===== src/rtl/alu_pkg.sv =====
// alu_pkg: shared width, opcode constants and operand-select helper for the ALU
package alu_pkg;

    localparam int WIDTH = 4;

    localparam logic [2:0] OP_XFER_INC = 3'b000;
    localparam logic [2:0] OP_ADD      = 3'b001;
    localparam logic [2:0] OP_SUB      = 3'b010;
    localparam logic [2:0] OP_DEC      = 3'b011;
    localparam logic [2:0] OP_AND_OR   = 3'b100;
    localparam logic [2:0] OP_XOR_NOT  = 3'b101;
    localparam logic [2:0] OP_SHL      = 3'b110;
    localparam logic [2:0] OP_SHR      = 3'b111;

    // Second adder operand: 0, B, ~B or all-ones depending on the arithmetic op.
    // Non-arithmetic ops yield 0; their adder output is never selected.
    function automatic logic [WIDTH-1:0] y_sel(input logic [2:0] op, input logic [WIDTH-1:0] b);
        return op == OP_ADD ? b
             : op == OP_SUB ? ~b
             : op == OP_DEC ? {WIDTH{1'b1}}
             : {WIDTH{1'b0}};
    endfunction

endpackage


===== src/rtl/alu_core.sv =====
// alu_core: combinational ALU datapath (adder with Y-mux, logic unit, shifter, result mux)
//   a, b : operands (unsigned)
//   s    : operation select
//   cin  : carry-in / operation modifier / shift-in bit
//   f    : result
//   cout : carry-out (arithmetic), shifted-out bit (shifts), 0 (logic)
module alu_core
    import alu_pkg::*;
(
    input  logic [WIDTH-1:0] a,
    input  logic [WIDTH-1:0] b,
    input  logic [2:0]       s,
    input  logic             cin,
    output logic [WIDTH-1:0] f,
    output logic             cout
);

    logic [WIDTH:0] sum;

    always_comb begin
        sum  = {1'b0, a} + {1'b0, y_sel(s, b)} + {{WIDTH{1'b0}}, cin};
        f    = sum[WIDTH-1:0];
        cout = sum[WIDTH];
        case (s)
            OP_AND_OR: begin
                f    = cin ? (a | b) : (a & b);
                cout = 1'b0;
            end
            OP_XOR_NOT: begin
                f    = cin ? ~a : (a ^ b);
                cout = 1'b0;
            end
            OP_SHL: begin
                f    = {a[WIDTH-2:0], cin};
                cout = a[WIDTH-1];
            end
            OP_SHR: begin
                f    = {cin, a[WIDTH-1:1]};
                cout = a[0];
            end
            default: ;
        endcase
    end

endmodule


===== src/rtl/alu.sv =====
// alu: registered 4-bit ALU, one-cycle latency from inputs to F/Cout
//   clk   : rising-edge clock
//   reset : synchronous active-high reset, clears F and Cout
//   A, B  : operands
//   S     : operation select
//   Cin   : carry-in / modifier
//   F     : registered result
//   Cout  : registered carry/shift-out flag
module alu
    import alu_pkg::*;
(
    input  logic             clk,
    input  logic             reset,
    input  logic [WIDTH-1:0] A,
    input  logic [WIDTH-1:0] B,
    input  logic [2:0]       S,
    input  logic             Cin,
    output logic [WIDTH-1:0] F,
    output logic             Cout
);

    logic [WIDTH-1:0] f_next;
    logic             cout_next;

    alu_core u_core (
        .a    (A),
        .b    (B),
        .s    (S),
        .cin  (Cin),
        .f    (f_next),
        .cout (cout_next)
    );

    always_ff @(posedge clk) begin
        if (reset) begin
            F    <= '0;
            Cout <= 1'b0;
        end else begin
            F    <= f_next;
            Cout <= cout_next;
        end
    end

endmodule


===== config.mk =====
export PLATFORM = asap7
export DESIGN_NAME = alu
export DESIGN_NICKNAME = d
export VERILOG_FILES = /design/src/rtl/alu_pkg.sv /design/src/rtl/alu_core.sv /design/src/rtl/alu.sv
export SDC_FILE = /design/constraint.sdc
export NUM_CORES = 1
export LEC_CHECK = 0
export ABC_CLOCK_PERIOD_IN_PS = 420
export BUFFER_PORTS_ARGS = -buffer_cell BUFx2_ASAP7_75t_R
export CORE_MARGIN = 1
export CORE_UTILIZATION = 44
export CORNER = TC
export DETAILED_ROUTE_END_ITERATION = 8
export PLACE_DENSITY = 0.68
export SLEW_MARGIN = 20
export SYNTH_ARGS = -nofsm -noshare
export SYNTH_HDL_FRONTEND = slang
export SYNTH_SLANG_ARGS = --single-unit

===== constraint.sdc =====
# times in ps, capacitances in fF
create_clock -name clk -period 420 [get_ports clk]
set_clock_uncertainty 20 [all_clocks]
set_input_delay 21 -clock clk [delete_from_list [all_inputs] [get_ports clk]]
set_output_delay 21 -clock clk [all_outputs]
set_load 1 [all_outputs]

-- Word level (Yosys, flattened, before mapping)
Cells that the tools add are included.
- bits in registers: 5
- bits in latches: 0
- bits in writable memories: 0
- memory bits (read-only): 0
- output and inout bits: 5
- logic and storage cells: 24
- memories kept: 0
- $add $sub $neg: 2
- multiply operators: 0
- div/mod/pow operators: 0
- magnitude comparators: 0
- eq/ne operators: 7
- shifts and indexed selects: 0
- mux-type cells: 7
- bitwise gates (word level): 5
- reductions and logical operators: 1
- operators with widths (kind ; number):
    two-way mux 4 bit ; 5
    case mux 4 bit (4 select lines) ; 1
    == test 3 bit (second input constant) ; 4
    NOT 4 bit ; 2
    == test 3 x 2 -> 1 bit (second input constant) ; 2
    adder 4 x 4 -> 5 bit ; 1
    adder 5 x 1 -> 5 bit ; 1
    AND 4 bit ; 1
    OR 4 bit ; 1
    bitwise XOR 4 bit ; 1
    == test 3 x 1 -> 1 bit (second input constant) ; 1
    case mux 1 bit (3 select lines) ; 1
    OR reduction 2 bit ; 1

-- Logic depth before layout (Yosys ltp)
Gate-level depths: netlist of run 1.
- depth after elaboration: 7
- mapped depth: 10
- mapped depth without buffers: 9

-- By module
From an unflattened synthesis of run 1, not the netlist that was laid out.
- cells, all modules: 88
- area total of the unflattened synthesis: 9.856 sq um
- by module, submodules not included (module ; instances ; cells each ; area an instance (sq um) ; seq. area each (sq um)):
    alu_core ; 1 ; 72 ; 7.363 ; 0.000
    alu ; 1 ; 16 ; 2.493 ; 1.458

-- Least setup slack after synthesis of run 1
No wires, ideal clock.
- kind: input -> register
- start point: in S[0]
- end point: reg F[2]
- setup time: 17.4 ps
- arrival: 279.6 ps
- data required time: 382.6 ps
- path slack: 103.1 ps
- cell stages on the path: 10
- buffers on the path: 1
- cells stage by stage: BUFx6f NAND2x1 OA21x2 OR2x4 FAx1 FAx1 XOR2x2 XNOR2x1 AO221x1 AND2x2
- longest elaborated chain between the ends: 7
- elaborated cells between the ends (all ways): 13
- those cells by class: add/sub: 2; eq/ne: 7; mux: 4
- RTL lines (what ; line ; RTL):
    start, declared ; alu.sv:16 ; input logic [2:0] S,
    == test 3 x 2 -> 1 bit ; alu_pkg.sv:20 ; : op == OP_DEC ? {WIDTH{1'b1}}
    two-way mux 4 bit ; alu_pkg.sv:20 ;
    two-way mux 4 bit ; alu_pkg.sv:19 ; : op == OP_SUB ? ~b
    two-way mux 4 bit ; alu_pkg.sv:18 ; return op == OP_ADD ? b
    adder 4 x 4 -> 5 bit ; alu_core.sv:21 ; sum = {1'b0, a} + {1'b0, y_sel(s, b)} + {{WIDTH{1'b0}}, cin};
    adder 5 x 1 -> 5 bit ; alu_core.sv:21 ;
    case mux 4 bit (4 select lines) * ; alu_core.sv:24 ; case (s)
    end signal, assigned ; alu.sv:39 ; F <= f_next;
    end, declared ; alu.sv:18 ; output logic [WIDTH-1:0] F,
Every way passes the cells marked *; elsewhere a longest branch is shown, timed or not.
A chain may end at the register's enable or synchronous reset.

-- Final worst setup path of run 1
Same ends and word-level chain as after synthesis.

==> flow_summary.ini, run 1 <==
[floorplan]
rows = 17
fp.dieW_um = 6.92
start_util_pct = 47.7
ios = 19
die_area_sq_um = 47.9
core_area_sq_um = 22.3
fp.dieH_um = 6.92

[sta]
drv_slew = 0
worst_pin_slew_ps = 74.0
max_freq_mhz = 3210
grt_setup_unrepaired = no
hold_violations = 0
period_minus_slack_ps = 311
post-route-period-util_pct = 74.1
relSlewSlack_pct = 76.9
setup_viol = 0
tns_ps = 0

[logic_synthesis]
synth_area_sq_um = 10.6
synth_ff_type = DFFHQNx1
synth_nets = 112
synth_common_cells = 15 x INVx1, 10 x AND2x2, 9 x OA21x2
ys_seq_elements = 5
synth_most_common_cell = INVx1
synth_largest_area_cell = DFFHQNx1
synth_area_leaders = DFFHQNx1 14%, OA21x2 8.6%, AND2x2 8.2%
synthCells = 96
ys_seq_area_share_pct = 13.7
yosysWarningCount = 1
yosysTopAreaCellShare_pct = 13.7
async_reset_ff_share_pct = 0
netlist-cell-type-count = 28
avgSynthCellArea_sq_um = 0.111

[power_and_ir_drop]
max-vdd-ir-drop_mv = 1.69
cellLeakagePower_nw = 9.87
power.density_nw_per_um2 = 4730

[route]
drt-initial-drc-count = 17
drt.antenna.violating_nets = 0
vias_per_cell = 5.47
wl_per_cell_um = 1.25
drcViolationCount = 0
wl_um = 185
first_pass_iters = 2
num_vias = 810

[status]
status = completed

[global_routing]
grt_pass1_wl_um = 321
grt_max_degree = 16
grt_pass1_vias = 791
grtUsageTotal_pct = 4.95
gr-total-overflow = 0

[setup_path]
critPathCapture = F[2]$_SDFF_PP0_
crit_required_ps = 422
critPathLaunch = S[0]
cp-end-kind = register
arrival_ps = 314
crit_fanout = 15
crit_type = in2reg
start_kind = input port

[placed_design]
gp_congestion = 0.475
place_hpwl_um = 161
placed_area_sq_um = 12.4
io_buffers = 18

[finish]
antenna_cells = 0
final_nets = 131
drive_above_1_share_pct = 53.5
finalInstanceArea_sq_um = 12.7
area_growth_pct = 18.9

[clock_tree]
cts_tree = done
clk_pin_slew_ps = 11
ctsHoldBuffers = 0
ctsResizeCount = 0
clkSinkCount = 5
cts_root_buf = BUFx2
cts_max_level = 1
postCtsSetupBuffers = 0
clockBufferDepth = 2
cts_buffers = 3

[flow_run]
maxCapViolCount = 0

[worst_hold_path]
hp-class = in2reg
-- worst min path at each step --
stage | depth (start not counted) | slack, ps | to | from
final | 3 | 3 | F[0]$_SDFF_PP0_ | reset
after global routing | 3 | 4 | F[0]$_SDFF_PP0_ | reset
after CTS | 3 | 3 | F[0]$_SDFF_PP0_ | reset
after detailed placement | 3 | 42 | F[0]$_SDFF_PP0_ | reset
after global placement | 3 | 42 | F[0]$_SDFF_PP0_ | reset
after floorplan | 2 | 20 | F[0]$_SDFF_PP0_ | reset
-- layer usage --
layer / global-route usage (%) / part of all wire (%) / vias up / wire, um
M1: - / - / 354 / -
M5: 1.75 / 2.7 / 0 / 5
M6: 0 / 0 / 0 / 0
M3: 10.0 / 49 / 30 / 91
M7: 0 / 0 / - / 0
M2: 10.3 / 40 / 419 / 74
M4: 1.97 / 7.0 / 7 / 13
-- critical path, stage by stage --
cell and delay (ps):
BUFx2 34, NAND2x1 14, OA21x2 18, OR2x4 31
FAx1 40, FAx1 39, XOR2x2 45, XNOR2x1 21
AO221x1 28, AND2x2 20
-- stage by stage --
step                      total power, mW  std cells  utilization, %  setup slack [ps]  hold slack (ps)
after global placement             0.0453        144            55.4              74.3             42.1
after CTS                          0.0602        148            56.7               108             3.45
after detailed placement           0.0455        144            55.4              67.8             41.9
final                              0.0598        148            56.7               109             3.45
after floorplan                    0.0396         96               -               103             20.0
after global routing               0.0622        148            56.7              98.7             4.16
-- cells by family (layout without fill, tap and decap cells) --
logic type | count (synthesis) | in the layout | share of synthesized area (%)
fa+ha+maj | 7 | 7 | 10.0
buf+inv | 21 | 39 | 13.2
xor+xnor | 3 | 3 | 4.79
compound gates | 27 | 27 | 27.8
flops | 5 | 5 | 13.7
simple gates | 33 | 33 | 30.5
-- state kept, by name (all words and copies together), names as in the netlist --
signal  count
F           4
Cout        1
-- placed cells by master (no fill, tap or decap), types with 3 or more instances in the layout --
master     n
AO22x1     3
OR3x1      4
NAND2x1    4
AND4x1     4
BUFx2     22
DFFHQNx1   5
INVx1     15
OA21x2     9
OR2x2      4
AND2x2    10
MAJx2      5
AO21x1     7
-- layout make-up --
| class | count | area (sq um) |
|---|---|---|
| Multi-Input combinational cell | 70 | 7.79 |
| Tap cell | 34 | 0.991 |
| Sequential cell | 5 | 1.46 |
| Clock buffer | 4 | 0.292 |
| Inverter | 17 | 0.816 |
| Fill cell | 143 | 9.65 |
| Timing Repair Buffer | 18 | 1.31 |
-- report_power, final --
part / switching [mW] / internal (mW) / total (mW)
sequential: 0.000355 / 0.0162 / 0.0165
clock: 0.00528 / 0.00951 / 0.0148
combinational: 0.0132 / 0.0153 / 0.0285
No activity file was read; power rests on OpenSTA's default activity.
==> run 2, diff against run 1 <==
--- a/config.mk
+++ b/config.mk
@@ -5,7 +5,8 @@
 export SDC_FILE = /design/constraint.sdc
 export NUM_CORES = 1
 export LEC_CHECK = 0
-export ABC_CLOCK_PERIOD_IN_PS = 420
+export ABC_AREA = 1
+export ABC_CLOCK_PERIOD_IN_PS = 290
 export BUFFER_PORTS_ARGS = -buffer_cell BUFx2_ASAP7_75t_R
 export CORE_MARGIN = 1
 export CORE_UTILIZATION = 44
==> constraint.sdc (replaced) <==
# times in ps, capacitances in fF
create_clock -name clk -period 290 [get_ports clk]
set_clock_uncertainty 20 [all_clocks]
set_input_delay 14.5 -clock clk [delete_from_list [all_inputs] [get_ports clk]]
set_output_delay 14.5 -clock clk [all_outputs]
set_load 1 [all_outputs]
==> run 2 against run 1 <==
Net effect: area after synthesis increased by 3.8%; hold slack lost 0.44 ps; die area up 2.7%; first-iteration DRC count decreased by 65%; critical path type unchanged; routed wire length grew 9.2%; design area grew 7.7%.
==> flow_summary.ini, run 2 <==
[status]
status = completed

[setup_path]
cp-end-kind = register
critPathLaunch = S[0]
crit_type = in2reg
crit_fanout = 3
crit_required_ps = 294
arrival_ps = 256
start_kind = input port

[finish]
layout_common_cells = 25 x BUFx2, 16 x INVx1, 10 x AOI21x1
final_nets = 142
largest_register = F
layout_commonest_cell = BUFx2
reg_top3 = F x4, Cout x1
fillerInstances = 157
largest_reg_flops = 4
finalInstanceArea_sq_um = 13.6
finalNonFillerCells = 161
drive_above_1_share_pct = 37.6
area_growth_pct = 23.3
antenna_cells = 0

[placed_design]
placed_area_sq_um = 13.1
dp.cells = 154
place_hpwl_um = 181
gp_congestion = 0.461
io_buffers = 18

[logic_synthesis]
synth_largest_area_cell = DFFHQNx1
synth_nets = 118
ys_seq_area_share_pct = 13.2
ys_seq_elements = 5
netlist-cell-type-count = 24
avgSynthCellArea_sq_um = 0.108
synth_most_common_cell = INVx1
yosysTopAreaCellShare_pct = 13.2
synth_area_leaders = DFFHQNx1 13%, AOI21x1 11%, AO21x1 7.1%
synthCells = 102
synth_area_sq_um = 11.1
yosysWarningCount = 1
synth_ff_type = DFFHQNx1
synth_common_cells = 16 x INVx1, 10 x AOI21x1, 9 x AO21x1
async_reset_ff_share_pct = 0

[route]
vias_per_cell = 5.58
num_vias = 899
drt.antenna.violating_nets = 0
wl_per_cell_um = 1.25
m3WireLength_um = 108
first_pass_iters = 2
wl_m4_um = 19
drcViolationCount = 0
drt-initial-drc-count = 6
wl_m2_um = 66
wl_um = 202

[clock_tree]
ctsResizeCount = 0
cts_root_buf = BUFx2
clockBufferDepth = 2
postCtsSetupBuffers = 0
cts_tree = done
cts_buffers = 3
clkSinkCount = 5
clk_pin_slew_ps = 12
cts_max_level = 1

[worst_hold_path]
whs_endpoint = F[0]$_SDFF_PP0_
hold_depth = 3
hp-class = in2reg
hold_start = A[1]

[floorplan]
die_area_sq_um = 49.2
ios = 19
start_util_pct = 45.8
rows = 18
core_area_sq_um = 24.1
fp.dieH_um = 7.01
fp.dieW_um = 7.01

[sta]
max_freq_mhz = 3970
grt_setup_unrepaired = no
relSlewSlack_pct = 75.1
hold_violations = 0
setup_viol = 0
period_minus_slack_ps = 252
worst_pin_slew_ps = 79.6
drv_slew = 0
post-route-period-util_pct = 86.9
tns_ps = 0

[global_routing]
grt_pass1_vias = 907
grtUsageTotal_pct = 5.67
grt_pass1_wl_um = 361
gr-total-overflow = 0
grt_max_degree = 10

[power_and_ir_drop]
max-vdd-ir-drop_mv = 2.68
cellLeakagePower_nw = 10.2
power.density_nw_per_um2 = 6540

[flow_run]
maxCapViolCount = 0
-- run 2: changes by cell type in the layout (fill, tap and decap cells not counted), sizes merged, moves of 4 or more --
cell	delta
AND2	-10
AND3	+7
AND4	-4
AOI21	+10
AOI22	+4
BUF	+7
MAJ	-5
NAND2	+4
NOR2	+5
OR2	-6
-- run 2: metal layers --
metal | vias up | GRT usage (%) | part of all wire (%)
M4 | 10 | 2.27 | 9.4
M2 | 474 | 9.89 | 33
M5 | 0 | 2.58 | 4.0
M1 | 377 | - | -
M3 | 38 | 12.8 | 53
M6 | 0 | 0 | 0
M7 | - | 0 | 0
-- run 2: what timing repair did --
item,4_1_cts,5_1_grt
endpoints found under the setup margin,0,0
endpoints found under the hold margin,5,0
hold buffers,3,0
-- run 2: kinds of logic after synthesis --
group           synth area share (%)
compound gates                  35.6
simple gates                    28.1
buf+inv                         15.0
flops                           13.2
xor+xnor                        4.35
fa+ha+maj                       3.69
-- run 2: through the flow --
| stage | hold WS [ps] | util (%) | setup WS, ps | power (mW) |
|---|---|---|---|---|
| 6_report | 3.01 | 56.5 | 38.0 | 0.0891 |
| 5_1_grt | 3.11 | 56.5 | 30.3 | 0.0929 |
| 4_1_cts | 2.74 | 56.5 | 38.7 | 0.0897 |
| 3_5_place_dp | 17.0 | 54.3 | 12.6 | 0.0673 |
| 3_3_place_gp | 17.2 | 54.3 | 17.9 | 0.0668 |
| 2_1_floorplan | 1.13 | - | 30.0 | 0.0582 |
-- run 2: power breakdown --
group          internal (mW)  switching [mW]  leakage (nW)
clock network         0.0138         0.00815         0.273
registers             0.0233        0.000498          1.13
logic                 0.0195          0.0239          8.75
total                 0.0566          0.0325          10.2
-- run 2: final cells by class --
cell class	count	area [sq um]	area share [%]
well taps	36	1.05	7.70
multi-input cells	71	7.93	58.2
clock buffers	4	0.292	2.14
repair buffers	25	1.88	13.8
flip-flops and latches	5	1.46	10.7
inverters	20	1.02	7.49
-- run 2: how the worst max path moves through the flow --
stage               cells after the start  slack, ps         endpoint
global placement                       10         18  Cout$_SDFF_PP0_
global route                           11         30  Cout$_SDFF_PP0_
finish                                 11         38  Cout$_SDFF_PP0_
CTS                                    11         39  Cout$_SDFF_PP0_
floorplan                               9         30  Cout$_SDFF_PP0_
detailed placement                     10         13  Cout$_SDFF_PP0_
-- run 2: worst max-delay path, stage by stage --
cell	delay, ps
BUFx2	16
INVx2	8
AO21x1	20
AO21x1	25
FAx1	44
FAx1	31
INVx1	22
NAND3x1	17
AO21x1	25
AOI21x1	12
BUFx2	20
